## src/rtl/fetch_pc_unit.sv

```systemverilog
// fetch_pc_unit: instruction-fetch front end.
// Owns the program counter, presents it to the instruction memory as a byte
// address, and captures the returned word into an output register that is
// handed downstream over a valid/ready handshake. Taken branches and jumps
// redirect the PC. A misaligned redirect or an out-of-range fetch parks the
// unit in a terminal FAULT state that only reset leaves.
module fetch_pc_unit #(
    parameter logic [31:0] RESET_PC   = 32'h0000_0000,
    parameter int unsigned IMEM_WORDS = 2048
) (
    input  logic        clk,
    input  logic        rst,
    input  logic        stall,
    input  logic        br_taken,
    input  logic [31:0] br_target,
    output logic [31:0] imem_addr,
    input  logic [31:0] imem_rdata,
    output logic [31:0] inst_o,
    output logic [31:0] pc_o,
    output logic [31:0] pc4_o,
    output logic        valid_o,
    input  logic        ready_i,
    output logic        misalign_o,
    output logic        oob_o,
    output logic [31:0] fetch_cnt
);

    // ------------------------------------------------------------------
    // State encoding
    // ------------------------------------------------------------------
    // IDLE : first cycle out of reset, the address settles, no capture.
    // RUN  : normal fetch.
    // FAULT: terminal, everything frozen until reset.
    localparam logic [1:0] ST_IDLE  = 2'd0;
    localparam logic [1:0] ST_RUN   = 2'd1;
    localparam logic [1:0] ST_FAULT = 2'd2;

    // Memory depth widened to 32 bits so it compares cleanly with the
    // word index of the PC.
    localparam logic [31:0] LP_IMEM_WORDS = 32'(IMEM_WORDS);

    // ------------------------------------------------------------------
    // Registers
    // ------------------------------------------------------------------
    logic [1:0]  r_state;
    logic [31:0] r_pc;
    logic [31:0] r_inst;
    logic [31:0] r_pc_o;
    logic [31:0] r_pc4;
    logic        r_valid;
    logic        r_misalign;
    logic        r_oob;
    logic [31:0] r_fetch_cnt;

    // ------------------------------------------------------------------
    // Combinational decode
    // ------------------------------------------------------------------
    logic [1:0]  w_state_next;
    logic        w_free;
    logic        w_in_range;
    logic        w_target_misaligned;
    logic [31:0] w_pc_plus4;
    logic        w_do_misalign;
    logic        w_do_redirect;
    logic        w_do_oob;
    logic        w_do_capture;
    logic        w_do_consume;

    // The output slot can take a new word when it is empty or being drained.
    assign w_free              = !r_valid || ready_i;
    // Word index of the current PC must lie inside the instruction memory.
    assign w_in_range          = ({2'b00, r_pc[31:2]} < LP_IMEM_WORDS);
    assign w_target_misaligned = (br_target[1:0] != 2'b00);
    // Sequential successor, modulo 2^32.
    assign w_pc_plus4          = r_pc + 32'd4;

    // Pick exactly one action per cycle in RUN, highest priority first.
    always_comb begin
        // NOTE: every signal gets a default before the branches, so no path
        // leaves it unassigned and no latch is inferred.
        w_do_misalign = 1'b0;
        w_do_redirect = 1'b0;
        w_do_oob      = 1'b0;
        w_do_capture  = 1'b0;
        w_do_consume  = 1'b0;
        if (r_state == ST_RUN) begin
            if (br_taken && w_target_misaligned) begin
                w_do_misalign = 1'b1;
            end else if (br_taken) begin
                // Flush wins over stall and over a held, unconsumed output.
                w_do_redirect = 1'b1;
            end else if (w_free && !stall && !w_in_range) begin
                w_do_oob = 1'b1;
            end else if (w_free && !stall) begin
                w_do_capture = 1'b1;
            end else if (r_valid && ready_i) begin
                w_do_consume = 1'b1;
            end
        end
    end

    // Next-state selection for the control FSM.
    always_comb begin
        w_state_next = r_state;
        case (r_state)
            ST_IDLE: w_state_next = ST_RUN;
            ST_RUN: begin
                if (w_do_misalign || w_do_oob) begin
                    w_state_next = ST_FAULT;
                end
            end
            ST_FAULT: w_state_next = ST_FAULT;
            default:  w_state_next = ST_FAULT;
        endcase
    end

    // ------------------------------------------------------------------
    // Sequential state
    // ------------------------------------------------------------------

    // Control FSM register.
    always_ff @(posedge clk or posedge rst) begin
        // NOTE: registers are written with <= so every flop samples the
        // pre-edge values, independent of block ordering.
        if (rst) begin
            r_state <= ST_IDLE;
        end else begin
            r_state <= w_state_next;
        end
    end

    // Program counter: redirect on a taken branch, step by 4 on capture.
    always_ff @(posedge clk or posedge rst) begin
        if (rst) begin
            r_pc <= RESET_PC;
        end else if (w_do_redirect) begin
            r_pc <= br_target;
        end else if (w_do_capture) begin
            r_pc <= w_pc_plus4;
        end
    end

    // Output payload: instruction word, its PC and the sequential successor.
    always_ff @(posedge clk or posedge rst) begin
        if (rst) begin
            r_inst <= 32'd0;
            r_pc_o <= 32'd0;
            r_pc4  <= 32'd0;
        end else if (w_do_capture) begin
            r_inst <= imem_rdata;
            r_pc_o <= r_pc;
            r_pc4  <= w_pc_plus4;
        end
    end

    // Output valid: set by capture, cleared by flush, fault or consumption.
    always_ff @(posedge clk or posedge rst) begin
        if (rst) begin
            r_valid <= 1'b0;
        end else if (w_do_misalign || w_do_redirect || w_do_oob || w_do_consume) begin
            r_valid <= 1'b0;
        end else if (w_do_capture) begin
            r_valid <= 1'b1;
        end
    end

    // Sticky fault flags, cleared only by reset.
    always_ff @(posedge clk or posedge rst) begin
        if (rst) begin
            r_misalign <= 1'b0;
            r_oob      <= 1'b0;
        end else begin
            if (w_do_misalign) begin
                r_misalign <= 1'b1;
            end
            if (w_do_oob) begin
                r_oob <= 1'b1;
            end
        end
    end

    // Count of captured instructions, wrapping at 2^32.
    always_ff @(posedge clk or posedge rst) begin
        if (rst) begin
            r_fetch_cnt <= 32'd0;
        end else if (w_do_capture) begin
            r_fetch_cnt <= r_fetch_cnt + 32'd1;
        end
    end

    // ------------------------------------------------------------------
    // Outputs
    // ------------------------------------------------------------------
    assign imem_addr  = r_pc;
    assign inst_o     = r_inst;
    assign pc_o       = r_pc_o;
    assign pc4_o      = r_pc4;
    assign valid_o    = r_valid;
    assign misalign_o = r_misalign;
    assign oob_o      = r_oob;
    assign fetch_cnt  = r_fetch_cnt;

endmodule

```

## config.mk

```make
export PLATFORM = asap7
export DESIGN_NAME = fetch_pc_unit
export DESIGN_NICKNAME = d
export VERILOG_FILES = /design/src/rtl/fetch_pc_unit.sv
export SDC_FILE = /design/constraint.sdc
export NUM_CORES = 1
export LEC_CHECK = 0
export BUFFER_PORTS_ARGS = -buffer_cell BUFx2_ASAP7_75t_R
export CORE_ASPECT_RATIO = 1.75
export CORE_UTILIZATION = 58
export CORNER = TC
export DETAILED_ROUTE_END_ITERATION = 16
export PLACE_DENSITY = 0.93
export SLEW_MARGIN = 10
export SYNTH_ARGS = -nofsm -noshare
export SYNTH_HDL_FRONTEND = slang
export SYNTH_SLANG_ARGS = --single-unit
export TNS_END_PERCENT = 50
```

## constraint.sdc

```tcl
# times in ps, capacitances in fF
create_clock -name clk -period 770 [get_ports clk]
set_input_delay 38.5 -clock clk [delete_from_list [all_inputs] [get_ports clk]]
set_output_delay 38.5 -clock clk [all_outputs]
set_load 3 [all_outputs]
```

Word-level counts from Yosys, hierarchy flattened
Cells that the tools add are included.

storage, ports and cells
  register bits = 165
  output and inout bits = 163
  input bits = 69
  logic and storage cells = 56

operators by class
  reductions and logical operators = 16
  magnitude comparators = 1
  mux-type cells = 26
  add/subtract/negate cells = 2
  equality and inequality tests = 2

operators by type and width
  operator                 number
  $mux W32                 2
  $add A32 B1 Y32 const B  1
  $add A32 B3 Y32 const B  1
  $lt A30 B12 Y1 const B   1
  $mux W1                  22
  $reduce_bool A2 Y1       3
  $logic_or A1 B1 Y1       5
  $logic_and A1 B1 Y1      4
  $pmux W2 S2              1
  $logic_not A1 Y1         3
  $eq A2 B1 Y1 const B     1
  $logic_not A2 Y1         1
  $mux W2                  1
  $ne A2 B1 Y1 const B     1

Logic depth before layout (Yosys ltp)
Gate-level depths: netlist of run 1.

  depth after elaboration = 11
  depth in mapped cells = 8
  mapped depth without buffers = 6

Least setup slack after synthesis of run 1
OpenSTA, ideal clock, no wires.

  path type = register to register
  from = reg r_fetch_cnt[11], in the netlist fetch_cnt[11]
  to = reg r_fetch_cnt[28], in the netlist fetch_cnt[28]
  stages on the path, launching flop included = 8
  setup slack = 371.4 ps
  library setup time = 28.1 ps
  required time = 741.9 ps
  path buffers = 1
  arrival = 370.6 ps
  path through = DFFASRHQNx1 > OR5x1 > OR5x1 > OR4x1 > OR5x1 > BUFx3 > OR4x1 > XNOR2x1

between the ends
  longest elaborated chain between the ends = 1

ends and longest elaborated chain
  what                      RTL line  text
  start: declaration        53        logic [31:0] r_fetch_cnt;
  start signal: assignment  187       r_fetch_cnt <= r_fetch_cnt + 32'd1;
  $add A32 B1 Y32           187

Every way passes these cells.
A chain may end at the register's enable or synchronous reset.

Worst setup path after layout of run 1
  from = reg r_valid, in the netlist valid_o
  to = reg r_pc4[9], in the netlist pc4_o[9]

between the ends
  longest elaborated chain between the ends = 8
  elaborated cells between the ends (all ways) = 9
  classes of those cells = mux: 5; reduce/logical: 4

ends and longest elaborated chain
  what                                                   RTL line  text
  start: declaration                                     50        logic r_valid;
  start signal: assignment                               159       r_valid <= 1'b0;
  start signal: assignment                               161       r_valid <= 1'b0;
  start signal: assignment                               163       r_valid <= 1'b1;
  $logic_not A1 Y1 (*)                                   70        assign w_free = !r_valid || ready_i;
  $logic_or A1 B1 Y1 (*)                                 70
  $logic_and A1 B1 Y1 (*)                                92, 94
  $mux W1 / $logic_and A1 B1 Y1 (equally long branches)  94, 92
  $mux W1 (*)                                            92        end else if (w_free && !stall && !w_in_range) begin
  $mux W1 (*)                                            89        end else if (br_taken) begin
  $mux W1 (*)                                            87        if (br_taken && w_target_misaligned) begin
  $mux W1 (*)                                            86        if (r_state == ST_RUN) begin
  end signal: assignment                                 152       r_pc4 <= w_pc_plus4;
  end: declaration                                       49        logic [31:0] r_pc4;

Mark *: on every way between the ends. The rest lies on a longest branch, timed or not.

==> implementation parameters, run 1 <==
Parameter                              Value

Place
  RD Place Congestion ... between 0.5 and 0.6
  Area post-placement ... between 100 and 150 sq um
  DP HPWL ... between 1.5 and 2 mm
  Port Buffer Count ... around 230

Route
  Sum of M4 wire segment lengths after detailed routing ... between 200 and 300 um
  Post-detailed-route wirelength per cell ... between 1.5 and 2 um
  M2 WL ... 698 um
  Drt via density ... 6.07
  Highest metal layer with signal wires ... M5
  Detailed router's first-iteration violation count ... 235
  Routed M3 length ... approximately 1.3 mm
  Antenna-violating nets left ... 0
  Residual DRC ... 0
  Total number of vias ... between 8,000 and 9,000
  Number of optimization iterations in the first detailed-route pass ... 4
  Total Wirelength ... 2.52 mm

Setup path
  Largest fanout of any net on the critical path ... 74
  Worst reg-to-reg setup slack ... approximately 320 ps
  Worst setup path category ... reg -> reg
  Reg2reg start ... valid_o$_DFFE_PP0P_
  CP endpoint ... pc4_o[9]$_DFFE_PP0P_
  Category of the worst setup path capture point ... register
  CP Data Required Time ... roughly 830 ps
  Startpoint class of the critical path ... register
  Worst setup path startpoint ... valid_o$_DFFE_PP0P_
  Data arrival time of the critical path ... around 500 ps
  Critical register-to-register path endpoint ... pc4_o[9]$_DFFE_PP0P_
  Reg2reg path depth ... 6

STA
  Headroom to the max-slew limit ... approximately 22%
  Final hold violation count ... 0
  Portion of the clock cycle consumed by the worst path in the final layout ... ~58%
  Final number of setup-violating endpoints ... 0
  Fmax ... 2.24 GHz
  Slew of the pin with the lowest slew margin ... approximately 250 ps
  Number of pins exceeding their max-slew limit in the final report ... 0
  Fin Setup TNS ... 0 ps
  Clock skew ... 6.50 ps
  Setup repair after global routing missed its margin ... false
  Final period demand of the worst path ... about 450 ps

Clocking
  Sink count of the clock tree ... approximately 160
  Number of buffers inserted during clock tree synthesis ... 17
  H-tree lvl count ... 4
  Maximum number of buffers from clock root to sink ... 2
  Worst skew pair latency ... 85 ps
  CTS root buf ... BUFx4
  Post-CTS repair timing setup buffer count ... 0
  CTS tree ... built
  Clock edge transition at the registers on the reported setup and hold paths ... 16 ps

Synthesis
  Count of warnings emitted by yosys ... 1
  Gate Count Post-Synth ... about 710
  Sequential-to-total area share from yosys stat ... a little under three fifths
  Register bit total from synthesis ... approximately 160
  Leading post-synthesis cells by cell area ... DFFASRHQNx1, INVx1, OA21x2
  Number of library cell types mapped by synthesis ... 28
  Async set or reset register ratio after synthesis ... 100%
  Netlist area before placement ... 105 sq um
  Synth top cells by count ... INVx1, DFFASRHQNx1, NAND2x1, AND2x2, OA21x2
  Mean Syn Cell Area ... 0.148 sq um
  Cell type with the highest aggregate area in the netlist ... DFFASRHQNx1
  Most frequent cell after synthesis ... INVx1
  Share of the synthesized area in the top cell type ... between 50% and 60%
  Primary flip-flop cell chosen by synthesis mapping ... DFFASRHQNx1

GRT
  First-pass GRT wire length ... 3.96 mm
  GR Overflow Total ... 0
  Tot GR Track Use ... roughly an eighth
  Number of global-route vias before repair ... between 8,000 and 9,000
  Largest net degree at the start of global routing ... 102

Final layout
  Fill cell instance count of the final layout ... about 730
  Layout cell share with drive strength beyond 1 ... between 40% and 50%
  Ant diodes ... 0
  Synthesis-to-layout area growth ... 37.3%
  Number of nets in the layout ... roughly 1,300
  Final design instance area without fill ... 144 sq um
  Final standard cell utilization of the core ... between 80% and 90%

Flow run
  Count of max-cap constraint violations ... 0

Pwr
  Total power ... about 0.44 mW
  Cell leakage power ... 119 nW
  Worst vdd ir ... 0.00157 V
  P per Cell Area ... around 3000 mW/mm^2

Die
  Num ports ... 232
  Initial Utilization ... about 59%
  Core region area ... roughly 180 sq um
  Die Width ... between 10 and 15 um
  DIE HEIGHT ... about 20 um
  Core Rows ... 65
  Die outline area ... approximately 240 sq um

Run status
  Status ... finished clean

Hold path
  Hold/Removal Path Class ... in -> async
-- worst max-delay path: stages, from the launching register on --
cell         delay [ps]
DFFASRHQNx1          66
NOR2x1               17
OR5x1                53
OR4x1               104
BUFx3               102
OR3x1                56
OAI21x1              10
-- per-layer routing --
metal | global-route usage, % | vias to the layer above
M1 | - | 2982
M2 | 24.3 | 4317
M3 | 28.2 | 698
M4 | 4.19 | 176
M5 | 6.10 | 0
M6 | 0 | 0
M7 | 0 | -
-- cell type report --
cell class              instances  area (sq um)  area share [%]
clock inverters                10          1.14           0.790
clock buffers                  22          4.17            2.90
inverters                     165          7.26            5.04
flip-flops and latches        159          60.3            41.9
tie cells                     165          7.22            5.01
well taps                     130          3.79            2.63
multi-input cells             348          34.7            24.1
repair buffers                348          25.4            17.7
-- cell families (layout without fill, tap and decap cells) --
family	Yosys count	count (layout)	share of synthesized area (%)
AOI/OAI and AO/OA	112	112	10.7
xor gates and xnor gates	28	28	4.34
buffers and inverters	200	545	9.33
DFF	159	159	57.5
other	2	165	0.0834
and+or+nand+nor	208	208	18.0
-- where the power goes --
group | internal, mW | leakage [nW] | switching, mW | total [mW]
registers | 0.177 | 27.6 | 0.00332 | 0.180
clock network | 0.117 | 7.24 | 0.0979 | 0.215
logic | 0.0204 | 83.8 | 0.0244 | 0.0448
total | 0.314 | 119 | 0.126 | 0.440
-- layout by cell type, fill, tap and decap left out --
cell type     netlist  layout
BUFx3               1       4
BUFx2              34     345
AO32x1              1       1
BUFx4               0       1
BUFx10              0      17
AO21x1             43      43
INVx4               0       3
AO22x1              2       2
INVx1             165     164
AOI22x1             2       2
NAND3x1             1       1
CKINVDCx5p33        0       1
TIELOx1             1       6
DFFASRHQNx1       159     159
AOI21x1             1       1
OR2x2               9       9
BUFx8               0       3
INVx5               0       3
NAND2x1            54      54
XNOR2x1             4       4
OAI21x1            10      10
AND4x1              9       9
NOR2x1             34      34
OR4x1              12      12
INVx6               0       1
INVx3               0       3
OA21x2             48      48
XNOR2x2            24      24
OR3x1              15      15
AO221x1             2       2
OR5x1               9       9
OA211x2             3       3
AND2x2             52      52
AND5x1              2       2
TIEHIx1             1     159
AND3x1             11      11
-- stage by stage --
step                hold slack (ps)  worst slack, ps  cells
floorplan                      42.5              299    872
global placement               56.2              335   1196
detailed placement             55.3              333   1196
CTS                            4.30              328   1347
global route                   3.07              312   1347
finish                         2.67              325   1347
-- sequential cells by signal, summed over array words and instances, names as in the netlist --
register    cells
pc4_o          30
imem_addr      30
valid_o         1
pc_o           30
misalign_o      1
inst_o         32
fetch_cnt      32
r_state         2
oob_o           1
-- worst min path at each step --
stage,end,startpoint,slack (ps),cells past startpoint
2_1_floorplan,imem_addr[12]$_DFFE_PP0P_,br_target[12],42,2
3_3_place_gp,oob_o$_DFFE_PP0P_,oob_o$_DFFE_PP0P_,56,1
3_5_place_dp,oob_o$_DFFE_PP0P_,oob_o$_DFFE_PP0P_,55,1
4_1_cts,imem_addr[28]$_DFFE_PP0P_,br_target[28],4,4
5_1_grt,imem_addr[2]$_DFFE_PP0P_,br_target[2],3,4
6_report,inst_o[5]$_DFFE_PP0P_,rst,3,2
-- timing repair --
item                                    CTS  global route
endpoints found under the hold margin    64             0
endpoints found under the setup margin    0             0
resized for setup                         0             0
hold buffers                            119             0
Power figures use the tool's default switching activity.
==> run 2, diff against run 1 <==
- CORE_UTILIZATION: 58 -> 48
- PLACE_DENSITY: 0.93 -> 0.83
- clock period: 770 -> 399 ps (I/O delays scaled with it)
==> implementation parameters, run 2 (synthesis results as in run 1) <==
Parameter                              Value

Setup path
  Data arrival time of the critical path ... 444 ps (-61 ps)
  Category of the worst setup path capture point ... register
  Startpoint class of the critical path ... register
  Worst setup path category ... reg -> reg
  Crit-path max cell delay ... 73 ps (-32 ps)
  Cell class contributing the biggest share of worst-path delay ... simple AND/OR/NAND/NOR gates
  Count of buffer and inverter cells on the critical path ... 0 (-1)
  Critical Path Slowest Stage Cell ... OR5x1
  CP Data Required Time ... 464 ps (-366 ps)
  Most numerous cell on the critical path ... OR5x1
  Largest fanout of any net on the critical path ... 7 (-91%)
  List of cells traversed by the critical path ... OR5x1, OR5x1, OR4x1, OR5x1, OR4x1, XNOR2x1

Final layout
  Ant diodes ... 0 (unchanged)
  Multi-input gate area ... 34.7 sq um (unchanged)
  Highest-count cells in the layout ignoring fill and taps ... BUFx2, INVx1, DFFASRHQNx1, TIEHIx1, NAND2x1
  Fill cell instance count of the final layout ... 1,016 (+39%)
  Most common cell after layout, fill and taps aside ... BUFx2
  Layout cell share with drive strength beyond 1 ... 46.3% (+3.8 points)
  Area taken by flip-flops and latches ... 60.3 sq um (unchanged)
  Number of nets in the layout ... 1,360 (+6.8%)
  Final standard cell utilization of the core ... 69.8% (-11 points)
  Synthesis-to-layout area growth ... 43.9%

STA
  Fin Setup TNS ... 0 ps (unchanged)
  Final period demand of the worst path ... 379 ps (-66.4 ps)
  Portion of the clock cycle consumed by the worst path in the final layout ... 95.0% (+37 points)
  Clock skew ... 5.57 ps (-0.922 ps)
  Slew of the pin with the lowest slew margin ... 261 ps (+12.0 ps)
  Headroom to the max-slew limit ... 18.4% (-3.8 points)
  Final hold violation count ... 0 (unchanged)
  Fmax ... 2.64 GHz (+18%)
  Number of pins exceeding their max-slew limit in the final report ... 0 (unchanged)
  Worst-case setup margin in the final layout ... 20.0 ps (-305 ps)
  Setup repair after global routing missed its margin ... false
  Final number of setup-violating endpoints ... 0 (unchanged)

Clocking
  Resized cells post-CTS ... 0 (unchanged)
  CTS root buf ... BUFx4
  Number of buffers inserted during clock tree synthesis ... 17 (unchanged)
  Worst skew pair latency ... 86 ps (about the same)
  Clock edge transition at the registers on the reported setup and hold paths ... 16 ps (about the same)
  Number of buffers added to fix hold violations after cts ... 190 (+60%)
  Sink count of the clock tree ... 159 (unchanged)
  Maximum number of buffers from clock root to sink ... 2 (unchanged)
  Post-CTS repair timing setup buffer count ... 0 (unchanged)
  H-tree lvl count ... 4 (unchanged)
  CTS tree ... built

Place
  Port Buffer Count ... 225 (unchanged)
  RD Place Congestion ... 0.559 (+0.74%)
  DP HPWL ... 1.70 mm (+1.1%)
  Setup slack at placement ... 22.7 ps (-311 ps)

Route
  Number of optimization iterations in the first detailed-route pass ... 4 (unchanged)
  Drt via density ... 5.73 (-5.5%)
  Total number of vias ... 8,295 (+1.5%)
  Antenna-violating nets left ... 0 (unchanged)
  Detailed router's first-iteration violation count ... 184 (-22%)
  Total Wirelength ... 2.56 mm (+1.7%)
  Residual DRC ... 0 (unchanged)
  Post-detailed-route wirelength per cell ... 1.77 um (-5.4%)

Run status
  Status ... finished clean

Die
  Num ports ... 232 (unchanged)
  Initial Utilization ... 48.5% (-11 points)
  DIE HEIGHT ... 21.6 um (+8.9%)
  Core Rows ... 72 (+11%)
  Core region area ... 216 sq um (+22%)
  Die outline area ... 284 sq um (+18%)
  Die Width ... 13.2 um (+8.3%)

GRT
  Tot GR Track Use ... 11.2% (-1.6 points)
  Largest net degree at the start of global routing ... 98 (-3.9%)
  Number of global-route vias before repair ... 8,170 (+1.1%)
  First-pass GRT wire length ... 4.05 mm (+2.2%)
  GR Overflow Total ... 0 (unchanged)

Pwr
  P per Cell Area ... 5650 mW/mm^2 (+85%)
  Cell leakage power ... 130 nW (+9.6%)
  Worst vdd ir ... 0.00456 V (+190%)

Hold path
  Hold/Removal Path Class ... in -> async

Flow run
  Count of max-cap constraint violations ... 0 (unchanged)
[run 2: cell count changes in the layout (fill, tap and decap cells not counted), moves of 2 or more]
| cell | before | now |
|---|---|---|
| BUFx3 | 4 | 11 |
| INVx3 | 3 | 5 |
| BUFx10 | 17 | 21 |
| INVx5 | 3 | 0 |
| BUFx2 | 345 | 422 |
[run 2: worst min-delay path, cell delays in order]
cell and delay (ps):
BUFx2 15, BUFx2 17, BUFx2 17, BUFx2 20, INVx4 39
[run 2: area by class of cell]
class	instances	area share [%]
tie cells	165	4.78
repair buffers	435	21.3
clock inverters	8	0.416
well taps	144	2.78
clock buffers	23	2.92
multi-input cells	348	23.0
inverters	165	4.81
flip-flops and latches	159	39.9
[run 2: report_power, final]
| group | internal [mW] | leakage [nW] | total, mW | switching (mW) |
|---|---|---|---|---|
| Sequential | 0.342 | 27.6 | 0.348 | 0.00599 |
| Clock | 0.233 | 7.19 | 0.411 | 0.177 |
| Combinational | 0.0447 | 95.2 | 0.0934 | 0.0487 |
| Total | 0.620 | 130 | 0.852 | 0.232 |
[run 2: stage by stage]
| stage | cells | total power, mW | instance area [sq um] | hold WS [ps] |
|---|---|---|---|---|
| 2_1_floorplan | 872 | 0.398 | 112 | 23.9 |
| 3_3_place_gp | 1220 | 0.421 | 132 | 43.2 |
| 3_5_place_dp | 1220 | 0.422 | 132 | 43.6 |
| 4_1_cts | 1441 | 0.852 | 150 | 0.888 |
| 5_1_grt | 1447 | 0.877 | 151 | 0.0831 |
| 6_report | 1447 | 0.852 | 151 | 0.716 |
[run 2: path summary, 6_finish.rpt]
path	from	end	slack, ps	cells past startpoint
max	fetch_cnt[12]$_DFFE_PP0P_	fetch_cnt[28]$_DFFE_PP0P_	20	6
min	rst	inst_o[13]$_DFFE_PP0P_	0.7	5
max reg2reg	fetch_cnt[12]$_DFFE_PP0P_	fetch_cnt[28]$_DFFE_PP0P_	20	6
min reg2reg	oob_o$_DFFE_PP0P_	oob_o$_DFFE_PP0P_	56	1
max in group asynchronous	rst	pc_o[18]$_DFFE_PP0P_	218	6
min in group clk	br_target[16]	imem_addr[16]$_DFFE_PP0P_	6	5
[run 2: per-layer routing]
metal | global-route usage [%] | routed length, um | vias to the layer above
M5 | 4.79 | 148 | 2
M7 | 0 | 0 | -
M1 | - | - | 3155
M3 | 25.0 | 1380 | 570
M4 | 4.32 | 255 | 136
M6 | 0 | 0 | 0
M2 | 20.8 | 778 | 4432
==> run 3, diff against run 2 <==
- CORE_UTILIZATION: 48 -> 58
- PLACE_DENSITY: 0.83 -> 0.93
- clock period: 399 -> 481 ps (I/O delays scaled with it)
==> implementation parameters, run 3 (synthesis results as in run 1) <==
Parameter                              Value

Pwr
  Net switching power figure ... 0.214 mW (-7.8%)
  Combinational group share of total power ... 10.7% (-0.3 points)
  Clock group share of total power ... 48.8% (+0.6 points)
  Portion of total power attributed to sequential cells ... 40.5% (-0.3 points)
  Switching share of total power ... 30.0% (+2.8 points)
  P per Cell Area ... 4750 mW/mm^2 (-16%)
  Cell leakage power ... 128 nW (-1.5%)
  Total power ... 0.712 mW (-16%)
  Int Pwr ... 0.498 mW (-20%)
  Worst vdd ir ... 0.00302 V (-34%)

Clocking
  Post-CTS repair timing setup buffer count ... 0 (unchanged)
  CTS root buf ... BUFx4
  H-tree lvl count ... 4 (unchanged)
  Maximum number of buffers from clock root to sink ... 2 (unchanged)
  Number of buffers inserted during clock tree synthesis ... 17 (unchanged)
  Worst skew pair latency ... 88 ps (+2 ps)
  CTS tree ... built
  Clock edge transition at the registers on the reported setup and hold paths ... 17 ps (about the same)
  Sink count of the clock tree ... 159 (unchanged)

Die
  Die Width ... 12.2 um (-7.7%)
  Core region area ... 177 sq um (-18%)
  Initial Utilization ... 59.2% (+11 points)
  Die outline area ... 241 sq um (-15%)
  Core Rows ... 65 (-9.7%)
  DIE HEIGHT ... 19.8 um (-8.2%)
  Num ports ... 232 (unchanged)

STA
  Clock skew ... 8.16 ps (+2.59 ps)
  Number of pins exceeding their max-slew limit in the final report ... 0 (unchanged)
  Portion of the clock cycle consumed by the worst path in the final layout ... 87.8% (-7.2 points)
  Worst-case setup margin in the final layout ... 58.8 ps (+38.8 ps)
  Final period demand of the worst path ... 422 ps (+43.2 ps)
  Headroom to the max-slew limit ... 8.05% (-10 points)
  Final hold violation count ... 10 (+10)
  Fmax ... 2.37 GHz (-10%)
  Post-Route Hold Slack ... -11.5 ps (-12.2 ps)
  Final number of setup-violating endpoints ... 0 (unchanged)
  Slew of the pin with the lowest slew margin ... 294 ps (+33.2 ps)
  Setup repair after global routing missed its margin ... false
  Fin Setup TNS ... 0 ps (unchanged)

Final layout
  Synthesis-to-layout area growth ... 43.0%
  Ant diodes ... 0 (unchanged)
  Highest-count cells in the layout ignoring fill and taps ... BUFx2, INVx1, DFFASRHQNx1, TIEHIx1, NAND2x1
  Number of nets in the layout ... 1,347 (-0.96%)
  Most common cell after layout, fill and taps aside ... BUFx2
  Fill cell instance count of the final layout ... 619 (-39%)
  Layout cell share with drive strength beyond 1 ... 45.8% (-0.50 points)
  Number of standard cells in the final layout excluding fillers ... 1,421 (-1.8%)

GRT
  First-pass GRT wire length ... 4.49 mm (+11%)
  Largest net degree at the start of global routing ... 98 (unchanged)
  GR Overflow Total ... 0 (unchanged)
  Tot GR Track Use ... 14.7% (+3.5 points)
  Number of global-route vias before repair ... 8,561 (+4.8%)

Setup path
  Category of the worst setup path capture point ... register
  Largest fanout of any net on the critical path ... 7 (unchanged)
  Startpoint class of the critical path ... register
  Data arrival time of the critical path ... 487 ps (+43 ps)
  CP Data Required Time ... 546 ps (+82 ps)
  Worst setup path category ... reg -> reg

Route
  Antenna-violating nets left ... 0 (unchanged)
  Total Wirelength ... 2.91 mm (+14%)
  Drt via density ... 6.26 (+9.2%)
  Residual DRC ... 0 (unchanged)
  Total number of vias ... 8,896 (+7.2%)
  Number of optimization iterations in the first detailed-route pass ... 6 (+2)
  Detailed router's first-iteration violation count ... 164 (-11%)
  Post-detailed-route wirelength per cell ... 2.05 um (+16%)

Hold path
  Hold/Removal Path Class ... in -> async

Run status
  Failing checks ... hold timing
  Status ... complete, but fails checks

Place
  Setup slack at placement ... 69.4 ps (+46.8 ps)
  Port Buffer Count ... 225 (unchanged)
  RD Place Congestion ... 0.564 (+0.91%)
  Placed insts ... 1,202 (-1.5%)
  DP HPWL ... 1.69 mm (-1.0%)

Flow run
  Count of max-cap constraint violations ... 0 (unchanged)
run 3: area by class of cell:
class | instances | area, sq um | area share (%)
well taps | 130 | 3.79 | 2.53
inverters | 165 | 7.26 | 4.84
clock buffers | 20 | 3.85 | 2.57
clock inverters | 12 | 1.84 | 1.23
tie cells | 165 | 7.22 | 4.81
repair buffers | 422 | 31.0 | 20.7
multi-input cells | 348 | 34.7 | 23.1
flip-flops and latches | 159 | 60.3 | 40.2
run 3: worst paths after layout:
check,from,to,slack (ps),cells past startpoint
max,fetch_cnt[11]$_DFFE_PP0P_,fetch_cnt[28]$_DFFE_PP0P_,59,6
min,rst,inst_o[8]$_DFFE_PP0P_,-12,4
max reg2reg,fetch_cnt[11]$_DFFE_PP0P_,fetch_cnt[28]$_DFFE_PP0P_,59,6
min reg2reg,oob_o$_DFFE_PP0P_,oob_o$_DFFE_PP0P_,57,1
max in group asynchronous,rst,pc4_o[15]$_DFFE_PP0P_,287,5
min in group clk,br_target[26],imem_addr[26]$_DFFE_PP0P_,7,5
run 3: routing by layer:
layer | wire length, um | GRT usage (%) | vias to the layer above | part of all wire [%]
M3 | 1550 | 32.8 | 921 | 53
M7 | 0 | 0 | - | 0
M5 | 193 | 6.08 | 4 | 6.6
M1 | - | - | 3130 | -
M2 | 790 | 28.3 | 4644 | 27
M6 | 0 | 0 | 0 | 0
M4 | 376 | 4.64 | 197 | 13
run 3: per-stage QoR:
stage / util, % / cell area, sq um
floorplan: - / 112
global placement: 73.7 / 131
detailed placement: 73.7 / 131
CTS: 84.5 / 150
global route: 84.6 / 150
finish: 84.6 / 150
run 3: critical path: stages (launching register included):
cell and delay [ps]:
DFFASRHQNx1 77, OR5x1 62, OR5x1 70, OR4x1 51, OR5x1 74, OR4x1 50, XNOR2x1 15
run 3: timing repair:
| item | 4_1_cts | 5_1_grt |
|---|---|---|
| gates resized for setup | 0 | 0 |
| hold buffers | 186 | 1 |
| endpoints found under the hold margin | 154 | 19 |
run 3: power by group through the flow:
stage / Sequential [mW] / Combinational, mW / Clock (mW)
final: 0.288 / 0.0765 / 0.347
after global routing: 0.288 / 0.0802 / 0.357
after CTS: 0.288 / 0.0735 / 0.344
after detailed placement: 0.295 / 0.0537 / 0
after global placement: 0.295 / 0.0533 / 0
after floorplan: 0.297 / 0.0347 / 0
